This run uses the ASAP7 PDK with modified .lib files. The gates' delay, capacitance and power values were changed, so the results differ from those of the original ASAP7. The other PDK files (.lef, .gds, wire RC) are unchanged.

### config.mk
export PLATFORM = asap7
export DESIGN_NAME = updown_counter_mod_flat
export DESIGN_NICKNAME = d
export VERILOG_FILES = /design/src/rtl/updown_counter_if.sv /design/src/rtl/updown_counter_mod.sv /design/src/flat_wrapper.sv
export SDC_FILE = /design/constraint.sdc
export NUM_CORES = 1
export LEC_CHECK = 0
export BUFFER_PORTS_ARGS = -buffer_cell BUFx2_ASAP7_75t_R
export CAP_MARGIN = 40
export CORE_MARGIN = 0.5
export CORE_UTILIZATION = 35
export CORNER = WC
export CTS_BUF_LIST = BUFx8_ASAP7_75t_R BUFx16f_ASAP7_75t_R
export CTS_CLUSTER_DIAMETER = 25
export DETAILED_ROUTE_END_ITERATION = 8
export PLACE_DENSITY_LB_ADDON = 0.08
export SYNTH_ARGS = -nofsm -noshare
export SYNTH_HDL_FRONTEND = slang
export SYNTH_SLANG_ARGS = --single-unit
export TNS_END_PERCENT = 10
export WC_NLDM_LIB_FILES = /design/modified/asap7sc7p5t_AO_RVT_SS_nldm_211120.lib /design/modified/asap7sc7p5t_INVBUF_RVT_SS_nldm_220122.lib /design/modified/asap7sc7p5t_OA_RVT_SS_nldm_211120.lib /design/modified/asap7sc7p5t_SIMPLE_RVT_SS_nldm_211120.lib /design/modified/asap7sc7p5t_SEQ_RVT_SS_nldm_220123.lib
### constraint.sdc
# times in ps, capacitances in fF
create_clock -name clk -period 400 [get_ports clk]
set_input_delay 40 -clock clk [delete_from_list [all_inputs] [get_ports clk]]
set_output_delay 40 -clock clk [all_outputs]
set_load 5 [all_outputs]
### src/rtl/updown_counter_if.sv
// Control and status bundle of one updown_counter_mod instance.
// The counter binds to the slave side; whoever drives the controls uses the master side.
interface updown_counter_if #(
  parameter int WIDTH = 4
);
  logic             sclr;
  logic             pr;
  logic             load;
  logic [WIDTH-1:0] din;
  logic             ce;
  logic             mode;
  logic             sat;
  logic [WIDTH-1:0] count;
  logic             tc;
  logic             wrap;
  logic             zero;

  modport master (
    output sclr, pr, load, din, ce, mode, sat,
    input  count, tc, wrap, zero
  );

  modport slave (
    input  sclr, pr, load, din, ce, mode, sat,
    output count, tc, wrap, zero
  );
endinterface

### src/rtl/updown_counter_mod.sv
// Parametrised up/down modulo counter with wrap or saturate, prioritised clear/preset/load
// and cascade-ready terminal-count and wrap outputs.
module updown_counter_mod #(
  parameter int WIDTH = 4,
  parameter int MOD   = 2 ** WIDTH
) (
  input  logic               clk,
  input  logic               clr_n,
  updown_counter_if.slave    bus
);

  if (WIDTH < 1 || WIDTH > 16 || MOD < 2 || MOD > 2 ** WIDTH) begin : g_bad_param
    $error("updown_counter_mod: illegal WIDTH/MOD combination");
  end

  localparam logic [WIDTH-1:0] MAX_C  = WIDTH'(MOD - 1);
  localparam logic [WIDTH-1:0] ZERO_C = '0;
  localparam logic [WIDTH-1:0] ONE_C  = WIDTH'(1);

  logic [WIDTH-1:0] count_q, count_d;
  logic             wrap_q, wrap_d;
  logic             at_max;
  logic             at_zero;

  assign at_max  = (count_q == MAX_C);
  assign at_zero = (count_q == ZERO_C);

  // Only the highest-priority action applies; range ends compare against MOD-1,
  // so nothing at or above MOD can ever be stored.
  always_comb begin
    count_d = count_q;
    wrap_d  = 1'b0;
    if (bus.sclr) begin
      count_d = ZERO_C;
    end else if (bus.pr) begin
      count_d = MAX_C;
    end else if (bus.load) begin
      count_d = (bus.din > MAX_C) ? MAX_C : bus.din;
    end else if (bus.ce) begin
      if (!bus.mode) begin
        if (!at_max) begin
          count_d = count_q + ONE_C;
        end else if (!bus.sat) begin
          count_d = ZERO_C;
          wrap_d  = 1'b1;
        end
      end else begin
        if (!at_zero) begin
          count_d = count_q - ONE_C;
        end else if (!bus.sat) begin
          count_d = MAX_C;
          wrap_d  = 1'b1;
        end
      end
    end
  end

  always_ff @(posedge clk or negedge clr_n) begin
    if (!clr_n) begin
      count_q <= ZERO_C;
      wrap_q  <= 1'b0;
    end else begin
      count_q <= count_d;
      wrap_q  <= wrap_d;
    end
  end

  // Terminal count ignores sat so a cascaded digit still sees the end of range.
  assign bus.tc    = bus.ce & (bus.mode ? at_zero : at_max);
  assign bus.zero  = at_zero;
  assign bus.count = count_q;
  assign bus.wrap  = wrap_q;

endmodule

### src/flat_wrapper.sv
// flat-port wrapper written by rule: the top's interface ports become plain ports
module updown_counter_mod_flat 
#(
  parameter int WIDTH = 4,
  parameter int MOD   = 2 ** WIDTH
)
  (clk, clr_n, bus_sclr, bus_pr, bus_load, bus_din, bus_ce, bus_mode, bus_sat, bus_count, bus_tc, bus_wrap, bus_zero);
  updown_counter_if #(.WIDTH(WIDTH)) bus_i ();
  input  logic clk;
  input  logic clr_n;
  input wire logic [$bits(bus_i.sclr)-1:0] bus_sclr;
  input wire logic [$bits(bus_i.pr)-1:0] bus_pr;
  input wire logic [$bits(bus_i.load)-1:0] bus_load;
  input wire logic [$bits(bus_i.din)-1:0] bus_din;
  input wire logic [$bits(bus_i.ce)-1:0] bus_ce;
  input wire logic [$bits(bus_i.mode)-1:0] bus_mode;
  input wire logic [$bits(bus_i.sat)-1:0] bus_sat;
  output wire logic [$bits(bus_i.count)-1:0] bus_count;
  output wire logic [$bits(bus_i.tc)-1:0] bus_tc;
  output wire logic [$bits(bus_i.wrap)-1:0] bus_wrap;
  output wire logic [$bits(bus_i.zero)-1:0] bus_zero;
  assign bus_i.sclr = bus_sclr;
  assign bus_i.pr = bus_pr;
  assign bus_i.load = bus_load;
  assign bus_i.din = bus_din;
  assign bus_i.ce = bus_ce;
  assign bus_i.mode = bus_mode;
  assign bus_i.sat = bus_sat;
  assign bus_count = bus_i.count;
  assign bus_tc = bus_i.tc;
  assign bus_wrap = bus_i.wrap;
  assign bus_zero = bus_i.zero;
  updown_counter_mod #(.WIDTH(WIDTH), .MOD(MOD)) u_core (.clk(clk), .clr_n(clr_n), .bus(bus_i));
endmodule
### asap7_excerpts/config.mk
# From asap7/config.mk (excerpt)
# The design's config.mk overrides what is set with ?=.
export DONT_USE_CELLS          = *x1p*_ASAP7* *xp*_ASAP7*
export DONT_USE_CELLS          += SDF* ICG*
export PLACE_DENSITY ?= 0.60
export MIN_ROUTING_LAYER       ?= M2
export MIN_CLK_ROUTING_LAYER   ?= M4
export MAX_ROUTING_LAYER       ?= M7
### asap7_excerpts/tech.lef
# From asap7/lef/asap7_tech_1x_201209.lef (excerpt)
LAYER M2
  TYPE ROUTING ;
  DIRECTION HORIZONTAL ;
  WIDTH 0.018 ;
  PITCH 0.045 0.036 ;
END M2
LAYER M3
  TYPE ROUTING ;
  DIRECTION VERTICAL ;
  PITCH 0.036 ;
  WIDTH 0.018 ;
END M3
LAYER M4
  TYPE ROUTING ;
  DIRECTION HORIZONTAL ;
  PITCH 0.048 ;
  WIDTH 0.024 ;
END M4
LAYER M5
  TYPE ROUTING ;
  DIRECTION VERTICAL ;
  PITCH 0.048 ;
  WIDTH 0.024 ;
END M5
LAYER M6
  TYPE ROUTING ;
  DIRECTION HORIZONTAL ;
  PITCH 0.064 ;
  WIDTH 0.032 ;
END M6
LAYER M7
  TYPE ROUTING ;
  DIRECTION VERTICAL ;
  PITCH 0.064 ;
  WIDTH 0.032 ;
  TYPE ROUTING ;
  DIRECTION VERTICAL ;
END M7
# From asap7/lef/asap7sc7p5t_28_R_1x_220121a.lef (excerpt)
SITE asap7sc7p5t
  CLASS CORE ;
  SIZE 0.054 BY 0.270 ;
END asap7sc7p5t
### asap7_excerpts/setRC.tcl
# From asap7/setRC.tcl (excerpt)
# Resistance in kohm and capacitance in fF, per um of wire. Final timing uses extracted values instead.
set_layer_rc -layer M2 -resistance 4.62311E-02 -capacitance 1.84542E-01
set_layer_rc -layer M3 -resistance 3.63251E-02 -capacitance 1.53955E-01
set_layer_rc -layer M4 -resistance 2.03083E-02 -capacitance 1.89434E-01
set_layer_rc -layer M5 -resistance 1.93005E-02 -capacitance 1.71593E-01
set_layer_rc -layer M6 -resistance 1.18619E-02 -capacitance 1.76146E-01
set_layer_rc -layer M7 -resistance 1.25311E-02 -capacitance 1.47030E-01
set_wire_rc -signal -resistance 3.23151E-02 -capacitance 1.73323E-01
set_wire_rc -clock -resistance 5.13971E-02 -capacitance 1.44549E-01
### asap7_excerpts/modified/cells.lib
/* Modified .lib (not the original ASAP7 values) */
/* Excerpt of the modified library that the flow read. It holds, for a selection of cell families,
   the type with the most total area after synthesis of run 1. It also covers part of the worst
   setup path after synthesis of run 1. Some of that path's arcs have their delay table, with only
   the index points near the path's slews and loads. Of an arc's conditions, only those that set its
   delay on the path are kept. The other tables are samples, cut to their first index points. Units
   and nominal conditions, the same in each file, are given once. Other cells, attributes and tables
   are omitted. */
/* /design/modified/asap7sc7p5t_AO_RVT_SS_nldm_211120.lib (modified) */
library (asap7sc7p5t_AO_RVT_SS_nldm_211120) {
  delay_model : table_lookup;
  capacitive_load_unit (1,ff);
  leakage_power_unit : "1pW";
  time_unit : "1ps";
  voltage_unit : "1V";
  nom_voltage : 0.63;
  lu_table_template (delay_template_7x7_x1) {
    variable_1 : input_net_transition;
    variable_2 : total_output_net_capacitance;
  }
  power_lut_template (power_template_7x7_x1) {
    variable_1 : input_transition_time;
    variable_2 : total_output_net_capacitance;
  }
  cell (AO21x1_ASAP7_75t_R) {
    area : 0.08748;
    leakage_power () {
      value : 3781.5;
    }
    pin (Y) {
      direction : output;
      function : "(A1 * A2) + (B)";
      max_capacitance : 46.08;
      internal_power () {
        related_pin : "B";
        when : "(!A1 * !A2)";
        rise_power (power_template_7x7_x1) {
          index_1 ("5, 10, 20");
          index_2 ("0.72, 1.44, 2.88");
          values ( \
            "0.0652282, 0.067368, 0.0690033", \
            "0.0633388, 0.0655614, 0.0673512", \
            "0.0598649, 0.0618314, 0.0640582" \
          );
        }
      }
    }
    pin (A1) {
      direction : input;
      capacitance : 0.401315;
    }
    pin (A2) {
      direction : input;
      capacitance : 0.412037;
    }
    pin (B) {
      direction : input;
      capacitance : 0.41273;
    }
  }
  cell (AO22x2_ASAP7_75t_R) {
    area : 0.1458;
    pin (Y) {
      direction : output;
      function : "(A1 * A2) + (B1 * B2)";
      max_capacitance : 92.16;
      timing () {
        related_pin : "B2";
        timing_sense : positive_unate;
        timing_type : combinational;
        when : "(!A1 * A2 * B1)";
        cell_fall (delay_template_7x7_x1) {
          index_1 ("10, 20, 40");
          index_2 ("1.44, 2.88, 5.76");
          values ( \
            "32.1724, 36.4934, 43.5995", \
            "34.28, 38.6318, 45.7377", \
            "39.3189, 43.6712, 50.6977" \
          );
        }
      }
    }
    pin (A1) {
      direction : input;
      capacitance : 0.367251;
    }
    pin (A2) {
      direction : input;
      capacitance : 0.403095;
    }
    pin (B1) {
      direction : input;
      capacitance : 0.393367;
    }
    pin (B2) {
      direction : input;
      capacitance : 0.423939;
    }
  }
}
/* /design/modified/asap7sc7p5t_INVBUF_RVT_SS_nldm_220122.lib (modified) */
library (asap7sc7p5t_INVBUF_RVT_SS_nldm_211120) {
  lu_table_template (delay_template_7x7_x1) {
    variable_1 : input_net_transition;
    variable_2 : total_output_net_capacitance;
  }
  cell (BUFx6f_ASAP7_75t_R) {
    area : 0.1458;
    leakage_power () {
      value : 13465.3;
    }
    pin (Y) {
      direction : output;
      function : "A";
      max_capacitance : 184.32;
      timing () {
        related_pin : "A";
        timing_sense : positive_unate;
        timing_type : combinational;
        cell_fall (delay_template_7x7_x1) {
          index_1 ("10, 20");
          index_2 ("2.88, 5.76, 11.52");
          values ( \
            "24.0588, 27.2109, 32.5155", \
            "27.3678, 30.5829, 35.9462" \
          );
        }
      }
    }
    pin (A) {
      direction : input;
      capacitance : 1.04089;
    }
  }
  cell (INVx1_ASAP7_75t_R) {
    area : 0.04374;
    leakage_power () {
      value : 1195.1;
    }
    pin (Y) {
      direction : output;
      function : "!A";
      max_capacitance : 46.08;
      timing () {
        related_pin : "A";
        timing_sense : negative_unate;
        timing_type : combinational;
        cell_rise (delay_template_7x7_x1) {
          index_1 ("5, 10, 20");
          index_2 ("0.72, 1.44");
          values ( \
            "8.74371, 12.8685", \
            "10.3008, 14.4541", \
            "13.3848, 17.6253" \
          );
        }
      }
    }
    pin (A) {
      direction : input;
      capacitance : 0.567191;
    }
  }
}
/* /design/modified/asap7sc7p5t_OA_RVT_SS_nldm_211120.lib (modified) */
library (asap7sc7p5t_OA_RVT_SS_nldm_211120) {
  lu_table_template (delay_template_7x7_x1) {
    variable_1 : input_net_transition;
    variable_2 : total_output_net_capacitance;
  }
  cell (OA21x2_ASAP7_75t_R) {
    area : 0.10206;
    leakage_power () {
      value : 5740.06;
    }
    pin (Y) {
      direction : output;
      function : "(A1 * B) + (A2 * B)";
      max_capacitance : 92.16;
    }
    pin (A1) {
      direction : input;
      capacitance : 0.441184;
    }
    pin (A2) {
      direction : input;
      capacitance : 0.466915;
    }
    pin (B) {
      direction : input;
      capacitance : 0.457183;
    }
  }
  cell (OAI22x1_ASAP7_75t_R) {
    area : 0.1458;
    pin (Y) {
      direction : output;
      function : "(!A1 * !A2) + (!B1 * !B2)";
      max_capacitance : 46.08;
      timing () {
        related_pin : "A1";
        timing_sense : negative_unate;
        timing_type : combinational;
        when : "(!A2 * B1 * !B2)";
        cell_fall (delay_template_7x7_x1) {
          index_1 ("20, 40");
          index_2 ("1.44, 2.88");
          values ( \
            "16.7259, 21.7132", \
            "21.8353, 27.3565" \
          );
        }
      }
    }
    pin (A1) {
      direction : input;
      capacitance : 0.848281;
    }
    pin (A2) {
      direction : input;
      capacitance : 0.967319;
    }
    pin (B1) {
      direction : input;
      capacitance : 0.77415;
    }
    pin (B2) {
      direction : input;
      capacitance : 0.893084;
    }
  }
}
/* /design/modified/asap7sc7p5t_SIMPLE_RVT_SS_nldm_211120.lib (modified) */
library (asap7sc7p5t_SIMPLE_RVT_SS_nldm_211120) {
  lu_table_template (delay_template_7x7_x1) {
    variable_1 : input_net_transition;
    variable_2 : total_output_net_capacitance;
  }
  power_lut_template (power_template_7x7_x1) {
    variable_1 : input_transition_time;
    variable_2 : total_output_net_capacitance;
  }
  cell (AND2x2_ASAP7_75t_R) {
    area : 0.08748;
    leakage_power () {
      value : 2845.66;
    }
    pin (Y) {
      direction : output;
      function : "(A * B)";
      max_capacitance : 92.16;
      timing () {
        related_pin : "A";
        timing_sense : positive_unate;
        timing_type : combinational;
        cell_rise (delay_template_7x7_x1) {
          index_1 ("5, 10, 20");
          index_2 ("1.44, 2.88, 5.76");
          values ( \
            "17.8489, 21.4278, 27.7313", \
            "18.7484, 22.3255, 28.6334", \
            "20.4007, 23.9667, 30.2727" \
          );
        }
      }
    }
    pin (A) {
      direction : input;
      capacitance : 0.322197;
    }
    pin (B) {
      direction : input;
      capacitance : 0.353079;
    }
  }
  cell (NAND3x2_ASAP7_75t_R) {
    area : 0.2916;
    leakage_power () {
      value : 5012.32;
    }
    pin (Y) {
      direction : output;
      function : "(!A) + (!B) + (!C)";
      max_capacitance : 92.16;
      timing () {
        related_pin : "C";
        timing_sense : negative_unate;
        timing_type : combinational;
        cell_rise (delay_template_7x7_x1) {
          index_1 ("40, 80");
          index_2 ("1.44, 2.88");
          values ( \
            "26.7706, 30.7124", \
            "36.525, 41.6394" \
          );
        }
      }
    }
    pin (A) {
      direction : input;
      capacitance : 2.34388;
    }
    pin (B) {
      direction : input;
      capacitance : 2.28881;
    }
    pin (C) {
      direction : input;
      capacitance : 2.09596;
    }
  }
  cell (NOR3x1_ASAP7_75t_R) {
    area : 0.16038;
    leakage_power () {
      value : 1932.77;
    }
    pin (Y) {
      direction : output;
      function : "(!A * !B * !C)";
      max_capacitance : 46.08;
      timing () {
        related_pin : "A";
        timing_sense : negative_unate;
        timing_type : combinational;
        cell_rise (delay_template_7x7_x1) {
          index_1 ("5, 10");
          index_2 ("0.72, 1.44");
          values ( \
            "8.19882, 11.0398", \
            "8.82758, 11.6994" \
          );
        }
      }
    }
    pin (A) {
      direction : input;
      capacitance : 1.12535;
    }
    pin (B) {
      direction : input;
      capacitance : 1.09086;
    }
    pin (C) {
      direction : input;
      capacitance : 1.0498;
    }
  }
  cell (OR3x1_ASAP7_75t_R) {
    area : 0.08748;
    leakage_power () {
      value : 2872.16;
    }
    pin (Y) {
      direction : output;
      function : "(A) + (B) + (C)";
      max_capacitance : 46.08;
      internal_power () {
        related_pin : "C";
        rise_power (power_template_7x7_x1) {
          index_1 ("5, 10");
          index_2 ("0.72, 1.44");
          values ( \
            "0.0559111, 0.0579165", \
            "0.0547935, 0.0567996" \
          );
        }
      }
    }
    pin (A) {
      direction : input;
      capacitance : 0.543687;
    }
    pin (B) {
      direction : input;
      capacitance : 0.505794;
    }
    pin (C) {
      direction : input;
      capacitance : 0.50631;
    }
  }
  cell (OR4x1_ASAP7_75t_R) {
    area : 0.10206;
    pin (Y) {
      direction : output;
      function : "(A) + (B) + (C) + (D)";
      max_capacitance : 46.08;
      timing () {
        related_pin : "D";
        timing_sense : positive_unate;
        timing_type : combinational;
        cell_fall (delay_template_7x7_x1) {
          index_1 ("10, 20, 40");
          index_2 ("0.72, 1.44");
          values ( \
            "33.5879, 37.2475", \
            "34.6289, 38.2933", \
            "36.4772, 40.1459" \
          );
        }
      }
    }
    pin (A) {
      direction : input;
      capacitance : 0.548448;
    }
    pin (B) {
      direction : input;
      capacitance : 0.504781;
    }
    pin (C) {
      direction : input;
      capacitance : 0.500794;
    }
    pin (D) {
      direction : input;
      capacitance : 0.519697;
    }
  }
  cell (TIEHIx1_ASAP7_75t_R) {
    area : 0.04374;
    leakage_power () {
      value : 1.27523;
    }
    pin (H) {
      direction : output;
      function : "1";
    }
  }
  cell (XNOR2x2_ASAP7_75t_R) {
    area : 0.16038;
    leakage_power () {
      value : 5575.93;
    }
    pin (Y) {
      direction : output;
      function : "(A * B) + (!A * !B)";
      max_capacitance : 92.16;
      timing () {
        related_pin : "A";
        timing_sense : positive_unate;
        timing_type : combinational;
        when : "B";
        cell_rise (delay_template_7x7_x1) {
          index_1 ("5, 10");
          index_2 ("1.44, 2.88");
          values ( \
            "24.8139, 29.3934", \
            "25.8437, 30.4248" \
          );
        }
      }
    }
    pin (A) {
      direction : input;
      capacitance : 0.84806;
    }
    pin (B) {
      direction : input;
      capacitance : 0.807264;
    }
  }
}
/* /design/modified/asap7sc7p5t_SEQ_RVT_SS_nldm_220123.lib (modified) */
library (asap7sc7p5t_SEQ_RVT_SS_nldm_220123) {
  lu_table_template (delay_template_7x7) {
    variable_1 : input_net_transition;
    variable_2 : total_output_net_capacitance;
  }
  power_lut_template (passive_power_template_7x1) {
    variable_1 : input_transition_time;
  }
  cell (DFFASRHQNx1_ASAP7_75t_R) {
    area : 0.37908;
    leakage_power () {
      value : 6407.02;
    }
    pin (QN) {
      direction : output;
      function : "IQN";
      max_capacitance : 46.08;
      timing () {
        related_pin : "CLK";
        timing_sense : non_unate;
        timing_type : rising_edge;
        cell_fall (delay_template_7x7) {
          index_1 ("5, 10");
          index_2 ("2.88, 5.76, 11.52");
          values ( \
            "104.933, 125.688, 158.681", \
            "106.808, 127.549, 160.578" \
          );
        }
      }
    }
    pin (CLK) {
      direction : input;
      capacitance : 0.468701;
      internal_power () {
        when : "(!D * !RESETN * !SETN * !QN)";
        rise_power (passive_power_template_7x1) {
          index_1 ("5, 10, 20");
          values ( \
            "0.154956, 0.153808, 0.15199" \
          );
        }
      }
    }
    pin (D) {
      direction : input;
      capacitance : 0.570036;
    }
    pin (RESETN) {
      direction : input;
      capacitance : 0.760347;
    }
    pin (SETN) {
      direction : input;
      capacitance : 1.10852;
    }
    ff (IQN,IQNN) {
      clear : "!SETN";
      clocked_on : "CLK";
      next_state : "!D";
      preset : "!RESETN";
    }
  }
}
Results with the modified .lib:
* The excerpt's cells in the synthesized netlist of run 1
** Cells by type
- DFFASRHQNx1 :: number 5, area of all instances 1.895 sq um
- AO21x1 :: number 6, area of all instances 0.525 sq um
- OR3x1 :: number 6, area of all instances 0.525 sq um
- AND2x2 :: number 5, area of all instances 0.437 sq um
- INVx1 :: number 10, area of all instances 0.437 sq um
- OA21x2 :: number 3, area of all instances 0.306 sq um
- OR4x1 :: number 3, area of all instances 0.306 sq um
- BUFx6f :: number 2, area of all instances 0.292 sq um
- NAND3x2 :: number 1, area of all instances 0.292 sq um
- NOR3x1 :: number 1, area of all instances 0.160 sq um
- XNOR2x2 :: number 1, area of all instances 0.160 sq um
- AO22x2 :: number 1, area of all instances 0.146 sq um
- OAI22x1 :: number 1, area of all instances 0.146 sq um
- TIEHIx1 :: number 1, area of all instances 0.044 sq um
- types not in the excerpt (11) :: number 18, area of all instances 1.895 sq um
- all cells :: number 64, area of all instances 7.567 sq um

* Worst setup path after synthesis of run 1, arc by arc
Ideal clock, no wire load.
** Start of the path
- Kind :: reg2reg
- Launch clock arrival :: 0.0 ps
** Arcs
- DFFASRHQNx1 :: timing arc CLK to QN, edge in and out rise to fall, input transition 0.0 ps, load capacitance 4.49 fF, cell delay 114.7 ps
- NAND3x2 :: timing arc C to Y, edge in and out fall to rise, input transition 75.9 ps, load capacitance 1.71 fF, cell delay 36.5 ps
- OAI22x1 :: timing arc A1 to Y, edge in and out rise to fall, input transition 36.9 ps, load capacitance 1.59 fF, cell delay 21.6 ps
- AO22x2 :: timing arc B2 to Y, edge in and out fall to fall, input transition 28.6 ps, load capacitance 1.64 fF, cell delay 37.1 ps
- OR4x1 :: timing arc D to Y, edge in and out fall to fall, input transition 15.6 ps, load capacitance 0.31 fF, cell delay 32.1 ps
- OA211x2 :: timing arc B to Y, edge in and out fall to fall, input transition 10.5 ps, load capacitance 1.04 fF, cell delay 42.2 ps
- BUFx6f :: timing arc A to Y, edge in and out fall to fall, input transition 18.0 ps, load capacitance 0.56 fF, cell delay 24.1 ps
** End of the path
- Arrival :: 308.2 ps
- Required time :: 389.5 ps
- Setup slack :: 81.2 ps

Results with the modified .lib:
==> run summary, run 1 <==
run status -> finished clean
largest net degree at the start of global routing -> 11
die height -> 5.65 um
htree depth -> 1
post-route clock period utilization -> 0.898
setup repair after global routing missed its margin -> no
Final setup viols -> 0
starting utilization of the core area -> 0.359
xor and xnor fraction of the mapped netlist area -> 0.0424
clock transition time at the flip-flop clock pins of the worst setup and hold paths -> 13 ps
latest clock arrival within the worst-skew pair -> 54 ps
Die W -> 5.65 um
worst setup path class -> register to output port
TritonCTS clock tree -> built
IR drop worst, VDD -> 0.00235 V
fmax -> 2780 MHz
Max Slew Vio Count -> 0
Wirelength per Cell -> 1.20 um
post-synthesis cell type with the largest combined area -> DFFASRHQNx1_ASAP7_75t_R
reported max-cap violation count -> 0
largest family of logic cells by synthesized area -> simple AND/OR/NAND/NOR gates
area inside the core boundary -> 21.1 um^2
Static Leakage -> 0.198 uW
min Tclk post-route -> 359 ps
first-pass GRT wire length -> 222 um
vias per std cell -> 4.99
Total GRT Usage -> 0.0599
most numerous cell in the Yosys netlist -> INVx1_ASAP7_75t_R
drt first-iter violations -> 4
residual antenna-violating net count after detailed routing -> 0
final setup TNS -> 0 ps
last weighted congestion value of the routability-driven placer -> 0.474
DR vias -> 589
via count of the first global-routing pass -> 569
Detailed Route WL -> 142 um
remaining routing DRC violations -> 0
post-synthesis instance area -> 7.57 um^2
arithmetic-cell share of the synthesized area counting full adders, half adders and majority gates -> 0
half-perimeter wire length after placement -> 116 um
crit end category -> output port
sequential fraction of the synthesis area -> 0.250
power per unit of standard cell area -> 5170 nW/um^2
number of instances in the synthesized netlist -> 64
maximum clock insertion buffer count -> 2
root cell of the clock tree -> BUFx8_ASAP7_75t_R
dominant cells by area after synthesis -> DFFASRHQNx1_ASAP7_75t_R, AO21x1_ASAP7_75t_R, OR3x1_ASAP7_75t_R
Async SR Flop Fraction -> 1.00
Max FO, Critical Path -> 6
first-pass iteration count of the detailed router -> 2
total gr overflow -> 0
TritonCTS sink count -> 5
number of ports placed on the die boundary -> 19
basic-gate share of the synthesized area counting and, or, nand and nor cells -> 0.362
area added between synthesis and finish -> 31.4%
syn_area_per_cell -> 0.118 um^2
commonest register cell after synthesis -> DFFASRHQNx1_ASAP7_75t_R
Final nets -> 97
TritonCTS Buffers -> 3
startpoint class of the critical path -> register
standard-cell row count -> 17
die area -> 31.9 um^2
number of warnings reported in the yosys synthesis log -> 1
slew at the pin closest to its max-slew limit -> 119 ps
FF+latch count, synth -> 5
# fillers -> 140
required arrival time at the worst endpoint -> 360 ps
top-area cell type share of the netlist area -> 0.250
buffers added on ports -> 18
commonest cells in the netlist -> INVx1_ASAP7_75t_R, AO21x1_ASAP7_75t_R, OR3x1_ASAP7_75t_R, AND2x2_ASAP7_75t_R, DFFASRHQNx1_ASAP7_75t_R
Compound-Gate Fraction of Synth Area -> 0.183
area taken by multi-input logic gates -> 4.45 um^2
arrival time worst endpoint -> 319 ps
Relative slew margins -> 0.628
number of different library cells in the post-synthesis netlist -> 25
final hold violation count -> 0
count of inserted antenna diode cells -> 0
worst clock skew -> 0.724 ps
Power Total -> 51.4 uW
area taken by flip-flops and latches -> 1.90 um^2
share of cells above drive strength 1 -> 0.429
path class of the lowest-slack min-delay path -> input port to async pin
[final timing paths]
check,end,start,slack (ps),depth (start not counted)
setup / recovery,bus_tc,u_core.bus.count[1],41,4
min in group clk,u_core.bus.wrap,bus_sat,3,3
setup reg to reg,u_core.bus.count[0],u_core.bus.count[2],84,5
max in group asynchronous,u_core.bus.count[3],clr_n,388,2
hold / removal,u_core.bus.count[2],clr_n,0.6,2
hold reg to reg,u_core.bus.wrap,u_core.bus.count[3],145,3
[critical path, stage by stage (launching register included)]
cell	delay [ps]
DFFASRHQNx1_ASAP7_75t_R	134
OR4x1_ASAP7_75t_R	44
OAI22x1_ASAP7_75t_R	23
AND2x2_ASAP7_75t_R	25
BUFx2_ASAP7_75t_R	37
[power breakdown]
group	internal (uW)	switching, uW	total, uW
sequential	7.06	2.37	9.44
clock	21.7	5.33	27.0
combinational	6.91	7.90	15.0
[state kept, by name, summed over array words and instances, names as in the netlist]
signal and count:
u_core.bus.count 4, u_core.bus.wrap 1
[metal layers]
layer / wire length, um / vias to the layer above / global-route usage / part of all wire
M7: 0 / - / 0 / 0
M6: 0 / 0 / 0 / 0
M5: 4 / 0 / 0.0163 / 0.028
M4: 6 / 14 / 0.0202 / 0.042
M3: 69 / 28 / 0.116 / 0.49
M2: 61 / 303 / 0.141 / 0.43
M1: - / 244 / - / -
[logic make-up after synthesis]
logic type / Yosys count
compound gates: 13
xor+xnor: 2
other cells: 1
flops: 5
buf+inv: 17
simple gates: 26
[layout by cell type, fill, tap and decap left out]
cell                      n
AND2x2_ASAP7_75t_R        5
AND3x1_ASAP7_75t_R        3
AND4x1_ASAP7_75t_R        1
AO21x1_ASAP7_75t_R        6
AO22x2_ASAP7_75t_R        1
AOI22x1_ASAP7_75t_R       1
BUFx2_ASAP7_75t_R        19
BUFx8_ASAP7_75t_R         3
DFFASRHQNx1_ASAP7_75t_R   5
INVx1_ASAP7_75t_R        11
NAND2x1_ASAP7_75t_R       3
NAND2x2_ASAP7_75t_R       1
NAND3x1_ASAP7_75t_R       1
NAND3x2_ASAP7_75t_R       1
NOR2x1_ASAP7_75t_R        1
NOR3x1_ASAP7_75t_R        1
OA211x2_ASAP7_75t_R       1
OA21x2_ASAP7_75t_R        3
OAI22x1_ASAP7_75t_R       1
OR3x1_ASAP7_75t_R         6
OR4x1_ASAP7_75t_R         3
TIEHIx1_ASAP7_75t_R       5
XNOR2x2_ASAP7_75t_R       1
XOR2x2_ASAP7_75t_R        1
[metrics by stage]
| step | cell area [um^2] | utilization | hold slack (ps) | setup slack [ps] | cells |
|---|---|---|---|---|---|
| 6_report | 9.94 | 0.472 | 0.640 | 40.7 | 118 |
| 3_5_place_dp | 9.30 | 0.442 | 36.6 | 85.1 | 113 |
| 4_1_cts | 9.94 | 0.472 | 0.920 | 38.5 | 118 |
| 5_1_grt | 9.94 | 0.472 | 1.61 | 33.5 | 118 |
| 2_1_floorplan | 7.74 | - | 11.5 | 81.2 | 68 |
| 3_3_place_gp | 9.30 | 0.442 | 36.3 | 87.0 | 113 |
[cell type report]
type	instances	share of cell area
clock buffer	3	0.0528
clock inverter	1	0.00440
inverter	10	0.0440
multi-input combinational	41	0.447
sequential	5	0.191
tap	34	0.0997
tie	5	0.0220
timing repair buffer	19	0.139
[timing repair]
action                                  CTS  global route
hold buffers                              1             0
endpoints found under the hold margin     5             0
setup buffers                             0             0
endpoints found under the setup margin    0             0
gates resized for setup                   0             0
No activity file was read; power rests on OpenSTA's default activity.
==> run 2, diff against run 1 <==
Settings changed: ABC_AREA set to 1.
Results with the modified .lib:
==> run summary, run 2 <==
Static Leakage -> 0.201 uW (+1.6%)
TritonCTS sink count -> 5 (unchanged)
Final setup viols -> 0 (unchanged)
sequential fraction of the synthesis area -> 0.240 (-0.0106)
number of warnings reported in the yosys synthesis log -> 1 (unchanged)
latest clock arrival within the worst-skew pair -> 55 ps (about the same)
worst clock skew -> 1.17 ps (+0.443 ps)
die height -> 5.75 um (+1.8%)
Die W -> 5.75 um (+1.8%)
htree depth -> 1 (unchanged)
most frequent cells in the layout -> BUFx2_ASAP7_75t_R, INVx1_ASAP7_75t_R, NOR2x1_ASAP7_75t_R
Wirelength per Cell -> 1.04 um (-14%)
Max FO, Critical Path -> 6 (unchanged)
path class of the lowest-slack min-delay path -> input port to async pin
drt first-iter violations -> 10 (+6)
standard-cell row count -> 17 (unchanged)
buffers added on ports -> 18 (unchanged)
Total GRT Usage -> 0.0554 (-0.00452)
worst r2r src -> u_core.bus.count[1]
commonest cells in the netlist -> INVx1_ASAP7_75t_R, NOR2x1_ASAP7_75t_R, AND3x1_ASAP7_75t_R, OAI21x1_ASAP7_75t_R, DFFASRHQNx1_ASAP7_75t_R
Detailed Route WL -> 133 um (-6.3%)
reported max-cap violation count -> 0 (unchanged)
final setup TNS -> 0 ps (unchanged)
startpoint class of the critical path -> register
most common library cell in the layout ignoring fill and taps -> BUFx2_ASAP7_75t_R
Routed M2 length -> 52 um (-15%)
last weighted congestion value of the routability-driven placer -> 0.500 (+5.6%)
# fillers -> 124 (-11%)
DR vias -> 590 (+0.17%)
via count of the first global-routing pass -> 617 (+8.4%)
commonest register cell after synthesis -> DFFASRHQNx1_ASAP7_75t_R
sequential power share -> 0.164 (-0.020)
fmax -> 2890 MHz (+3.9%)
required arrival time at the worst endpoint -> 360 ps (about the same)
area added between synthesis and finish -> 38.4%
largest net degree at the start of global routing -> 7 (-4)
number of post-CTS setup repair buffers -> 0 (unchanged)
root cell of the clock tree -> BUFx8_ASAP7_75t_R
total gr overflow -> 0 (unchanged)
count of inserted antenna diode cells -> 0 (unchanged)
number of ports placed on the die boundary -> 19 (unchanged)
number of different library cells in the post-synthesis netlist -> 20 (-20%)
Final nets -> 107 (+10%)
Int Pwr -> 37.4 uW (+5.0%)
number of instances in the synthesized netlist -> 68 (+6.3%)
Async SR Flop Fraction -> 1.00 (unchanged)
power per unit of standard cell area -> 5140 nW/um^2 (-0.63%)
IR drop worst, VDD -> 0.00230 V (-2.0%)
area inside the core boundary -> 21.6 um^2 (+2.4%)
setup repair after global routing missed its margin -> no
first-pass GRT wire length -> 231 um (+4.1%)
Routed M4 length -> 10 um (+67%)
total non-filler cell area in the finished layout -> 10.9 um^2 (+10%)
post-synthesis cell type with the largest combined area -> DFFASRHQNx1_ASAP7_75t_R
Max Slew Vio Count -> 0 (unchanged)
TritonCTS clock tree -> built
post-route clock period utilization -> 0.865 (-0.0334)
number of cell instances on the worst register-to-register path -> 8 (+3)
Cell Area, Placed -> 10.3 um^2 (+11%)
post-synthesis instance area -> 7.90 um^2 (+4.4%)
residual antenna-violating net count after detailed routing -> 0 (unchanged)
remaining routing DRC violations -> 0 (unchanged)
arrival time worst endpoint -> 306 ps (-13 ps)
top-area cell type share of the netlist area -> 0.240 (-0.0106)
power share of the combinational group -> 0.353 (+0.062)
clock share of power -> 0.483 (-0.042)
total net switching power -> 18.6 uW (+19%)
endpoint of the most critical register-to-register path -> u_core.bus.count[0]
TritonCTS Buffers -> 3 (unchanged)
first-pass iteration count of the detailed router -> 2 (unchanged)
slew at the pin closest to its max-slew limit -> 93.3 ps (-25.8 ps)
half-perimeter wire length after placement -> 116 um (+0.78%)
crit end category -> output port
FF+latch count, synth -> 5 (unchanged)
final hold violation count -> 0 (unchanged)
net switching fraction of the power -> 0.331 (+0.0275)
run status -> finished clean
max FFs per register -> 4 (unchanged)
worst-case register-to-register setup slack -> 103 ps (+19 ps)
share of cells above drive strength 1 -> 0.362 (-0.0669)
die area -> 33.1 um^2 (+3.6%)
dominant cells by area after synthesis -> DFFASRHQNx1_ASAP7_75t_R, NOR2x1_ASAP7_75t_R, OAI21x1_ASAP7_75t_R
Detail Route M3 WL -> 66 um (-4.3%)
clock transition time at the flip-flop clock pins of the worst setup and hold paths -> 14 ps (about the same)
vias per std cell -> 4.61 (-7.7%)
worst setup path class -> register to output port
maximum clock insertion buffer count -> 2 (unchanged)
syn_area_per_cell -> 0.116 um^2 (-1.7%)
min Tclk post-route -> 346 ps (-13.3 ps)
starting utilization of the core area -> 0.366 (+0.00727)
Relative slew margins -> 0.708 (+0.0807)
## run 2: how the worst max path moves through the flow
stage                             start                  end  slack, ps  depth (start not counted)
CTS                 u_core.bus.count[1]               bus_tc         51                          5
detailed placement  u_core.bus.count[1]  u_core.bus.count[0]        101                          8
global placement    u_core.bus.count[1]  u_core.bus.count[0]        103                          8
floorplan           u_core.bus.count[3]  u_core.bus.count[0]         98                          8
global route        u_core.bus.count[1]               bus_tc         44                          5
finish              u_core.bus.count[1]               bus_tc         54                          5
## run 2: metal layers
layer | vias up | part of all wire | global-route usage
M1 | 258 | - | -
M2 | 294 | 0.39 | 0.113
M3 | 27 | 0.50 | 0.114
M4 | 11 | 0.075 | 0.0278
M5 | 0 | 0.023 | 0.0157
M6 | 0 | 0 | 0
M7 | - | 0 | 0
## run 2: power groups by stage
| stage | logic [uW] | clock network [uW] | registers (uW) |
|---|---|---|---|
| after floorplan | 15.0 | 0 | 9.05 |
| after detailed placement | 19.9 | 0 | 9.37 |
| final | 19.9 | 27.1 | 9.21 |
| after CTS | 20.0 | 27.3 | 9.27 |
| after global placement | 19.9 | 0 | 9.30 |
| after global routing | 20.9 | 28.2 | 9.38 |
## run 2: what timing repair did
item                                   in CTS  in global routing
hold buffers                                1                  0
gates resized for setup                     0                  0
endpoints found under the hold margin       5                  0
## run 2: final cells by class
cell class                      instances  area, um^2  area share
Timing Repair Buffer                   19        1.39       0.127
Clock inverter                          1      0.0437     0.00400
Tie cell                                5       0.219      0.0200
Sequential cell                         5        1.90       0.173
Tap cell                               34       0.991      0.0907
Clock buffer                            3       0.525      0.0480
Inverter                               13       0.642      0.0587
Multi-Input combinational cell         48        5.23       0.479
## run 2: through the flow
| step | setup WS [ps] | total power [uW] | cells | hold WS [ps] | utilization |
|---|---|---|---|---|---|
| 3_5_place_dp | 101 | 29.2 | 123 | 36.4 | 0.477 |
| 3_3_place_gp | 103 | 29.2 | 123 | 36.2 | 0.477 |
| 4_1_cts | 51.4 | 56.6 | 128 | 0.539 | 0.507 |
| 6_report | 54.1 | 56.2 | 128 | 0.534 | 0.507 |
| 5_1_grt | 43.9 | 58.4 | 128 | 1.67 | 0.507 |
| 2_1_floorplan | 98.0 | 24.0 | 72 | 11.5 | - |
## run 2: cell families after synthesis
| group | count (synthesis) | synth area share |
|---|---|---|
| buffers and inverters | 14 | 0.0923 |
| other | 1 | 0.00554 |
| DFF | 5 | 0.240 |
| and+or+nand+nor | 32 | 0.430 |
| AOI/OAI and AO/OA | 14 | 0.192 |
| xor gates and xnor gates | 2 | 0.0406 |
## run 2: worst max-delay path: stages (launching register included)
cell                     delay, ps
DFFASRHQNx1_ASAP7_75t_R        116
NOR2x1_ASAP7_75t_R              27
AND2x2_ASAP7_75t_R              26
OAI21x1_ASAP7_75t_R             29
NOR2x2_ASAP7_75t_R              13
BUFx2_ASAP7_75t_R               38
==> run 3, diff against run 2 <==
Settings changed: CTS_BUF_LIST BUFx8_ASAP7_75t_R BUFx16f_ASAP7_75t_R to unset.
Results with the modified .lib:
==> run summary, run 3 (synthesis gave the netlist of run 2 again) <==
run status -> finished clean
worst r2r src -> u_core.bus.count[1]
TritonCTS Buffers -> 3 (unchanged)
min Tclk post-route -> 343 ps (-3.20 ps)
Resized Gates After CTS -> 0 (unchanged)
busiest metal layer after global routing -> M3
Final nets -> 107 (unchanged)
worst-case register-to-register setup slack -> 102 ps (about the same)
Detailed Route WL -> 132 um (-0.75%)
Static Leakage -> 0.186 uW (-7.6%)
number of cell instances on the worst register-to-register path -> 8 (unchanged)
total non-filler cell area in the finished layout -> 10.7 um^2 (-2.5%)
most common library cell in the layout ignoring fill and taps -> BUFx2_ASAP7_75t_R
root cell of the clock tree -> BUFx2_ASAP7_75t_R
sequential power share -> 0.218 (+0.054)
Int Pwr -> 24.2 uW (-35%)
clock share of power -> 0.311 (-0.172)
post-route clock period utilization -> 0.857 (-0.00800)
cell-by-cell listing of the critical path -> NOR2x1, AND2x2, OAI21x1, NOR2x2, BUFx2
Max Slew Vio Count -> 0 (unchanged)
DR vias -> 588 (-0.34%)
reported max-cap violation count -> 0 (unchanged)
required arrival time at the worst endpoint -> 360 ps (about the same)
TritonCTS sink count -> 5 (unchanged)
first-pass iteration count of the detailed router -> 2 (unchanged)
first-pass GRT wire length -> 230 um (-0.43%)
half-perimeter wire length after placement -> 116 um (unchanged)
Final setup viols -> 0 (unchanged)
most frequent cells in the layout -> BUFx2_ASAP7_75t_R, INVx1_ASAP7_75t_R, NOR2x1_ASAP7_75t_R
remaining routing DRC violations -> 0 (unchanged)
htree depth -> 1 (unchanged)
TritonCTS clock tree -> built
clock transition time at the flip-flop clock pins of the worst setup and hold paths -> 19 ps (+5 ps)
IR drop worst, VDD -> 0.00103 V (-55%)
latest clock arrival within the worst-skew pair -> 49 ps (-5 ps)
via count of the first global-routing pass -> 610 (-1.1%)
area inside the core boundary -> 21.6 um^2 (unchanged)
crit end category -> output port
area added between synthesis and finish -> 34.9%
endpoint of the most critical register-to-register path -> u_core.bus.count[0]
arrival time worst endpoint -> 303 ps (-3 ps)
worst clock skew -> 3.39 ps (+2.22 ps)
vias per std cell -> 4.59 (-0.34%)
cell family contributing the most delay on the critical path -> flip-flops
delay of the slowest cell on the worst path -> 118 ps (+2 ps)
residual antenna-violating net count after detailed routing -> 0 (unchanged)
maximum clock insertion buffer count -> 2 (unchanged)
total gr overflow -> 0 (unchanged)
path class of the lowest-slack min-delay path -> input port to async pin
power per unit of standard cell area -> 3960 nW/um^2 (-23%)
number of ports placed on the die boundary -> 19 (unchanged)
Total GRT Usage -> 0.0547 (-0.000670)
final hold violation count -> 0 (unchanged)
Max FO, Critical Path -> 6 (unchanged)
buffers added on ports -> 18 (unchanged)
final setup TNS -> 0 ps (unchanged)
share of cells above drive strength 1 -> 0.372 (+0.0106)
Wirelength per Cell -> 1.03 um (-0.75%)
Bufs and invs on worst path -> 1 (unchanged)
number of post-CTS setup repair buffers -> 0 (unchanged)
standard-cell row count -> 17 (unchanged)
net switching fraction of the power -> 0.423 (+0.0920)
die area -> 33.1 um^2 (unchanged)
worst setup path class -> register to output port
total net switching power -> 17.8 uW (-4.1%)
last weighted congestion value of the routability-driven placer -> 0.500 (unchanged)
GR M2 Demand/Resource -> 0.113 (unchanged)
Cell Area, Placed -> 10.3 um^2 (unchanged)
largest net degree at the start of global routing -> 7 (unchanged)
slew at the pin closest to its max-slew limit -> 93.3 ps (+0.00258 ps)
fmax -> 2920 MHz (+0.93%)
count of inserted antenna diode cells -> 0 (unchanged)
Worst path slowest cell -> DFFASRHQNx1_ASAP7_75t_R
Relative slew margins -> 0.708 (about the same)
Global Route M3 Usage -> 0.114 (unchanged)
power share of the combinational group -> 0.471 (+0.118)
starting utilization of the core area -> 0.366 (unchanged)
die height -> 5.75 um (unchanged)
global-route M4 utilization -> 0.0278 (unchanged)
drt first-iter violations -> 8 (-2)
startpoint class of the critical path -> register
max FFs per register -> 4 (unchanged)
setup repair after global routing missed its margin -> no
Die W -> 5.75 um (unchanged)
==> run 3: changes by cell type in the layout (fill, tap and decap cells not counted), sizes merged <==
| cell | previous run | this run |
|---|---|---|
| BUF | 22 | 23 |
| INV | 14 | 13 |
==> run 3: per-stage QoR <==
stage,worst slack (ps),utilization,total power (uW),hold slack [ps],cells
after floorplan,98.0,-,24.0,11.5,72
after global placement,103,0.477,29.2,36.2,123
after detailed placement,101,0.477,29.2,36.4,123
after CTS,54.1,0.494,42.6,3.56,128
after global routing,44.6,0.494,44.1,2.79,128
final,57.3,0.494,42.2,3.88,128
==> run 3: worst max-delay path by stage <==
stage / start / endpoint / cells after the start / slack [ps]
after global routing: u_core.bus.count[1] / bus_tc / 5 / 45
after CTS: u_core.bus.count[1] / bus_tc / 5 / 54
after floorplan: u_core.bus.count[3] / u_core.bus.count[0] / 8 / 98
final: u_core.bus.count[1] / bus_tc / 5 / 57
after detailed placement: u_core.bus.count[1] / u_core.bus.count[0] / 8 / 101
after global placement: u_core.bus.count[1] / u_core.bus.count[0] / 8 / 103
==> run 3: area by class of cell <==
| class | instances | area (um^2) |
|---|---|---|
| fillers | 127 | 10.9 |
| multi-input cells | 48 | 5.23 |
| flip-flops and latches | 5 | 1.90 |
| repair buffers | 19 | 1.39 |
| well taps | 34 | 0.991 |
| inverters | 13 | 0.642 |
| clock buffers | 4 | 0.292 |
| tie cells | 5 | 0.219 |
==> run 3: power groups by stage <==
stage | combinational [uW] | sequential (uW) | clock, uW
detailed placement | 19.9 | 9.37 | 0
finish | 19.8 | 9.20 | 13.1
floorplan | 15.0 | 9.05 | 0
global placement | 19.9 | 9.30 | 0
CTS | 20.0 | 9.25 | 13.3
global route | 20.9 | 9.36 | 13.9
==> run 3: per-layer routing <==
layer / part of all wire / vias to the layer above / routed length, um
M2: 0.39 / 291 / 51
M7: 0 / - / 0
M3: 0.49 / 28 / 65
M6: 0 / 0 / 0
M5: 0.023 / 0 / 3
M1: - / 258 / -
M4: 0.076 / 11 / 10
==> run 3: timing repair <==
action / 4_1_cts / 5_1_grt
endpoints found under the setup margin: 0 / 0
endpoints found under the hold margin: 5 / 0
hold buffers: 1 / 0
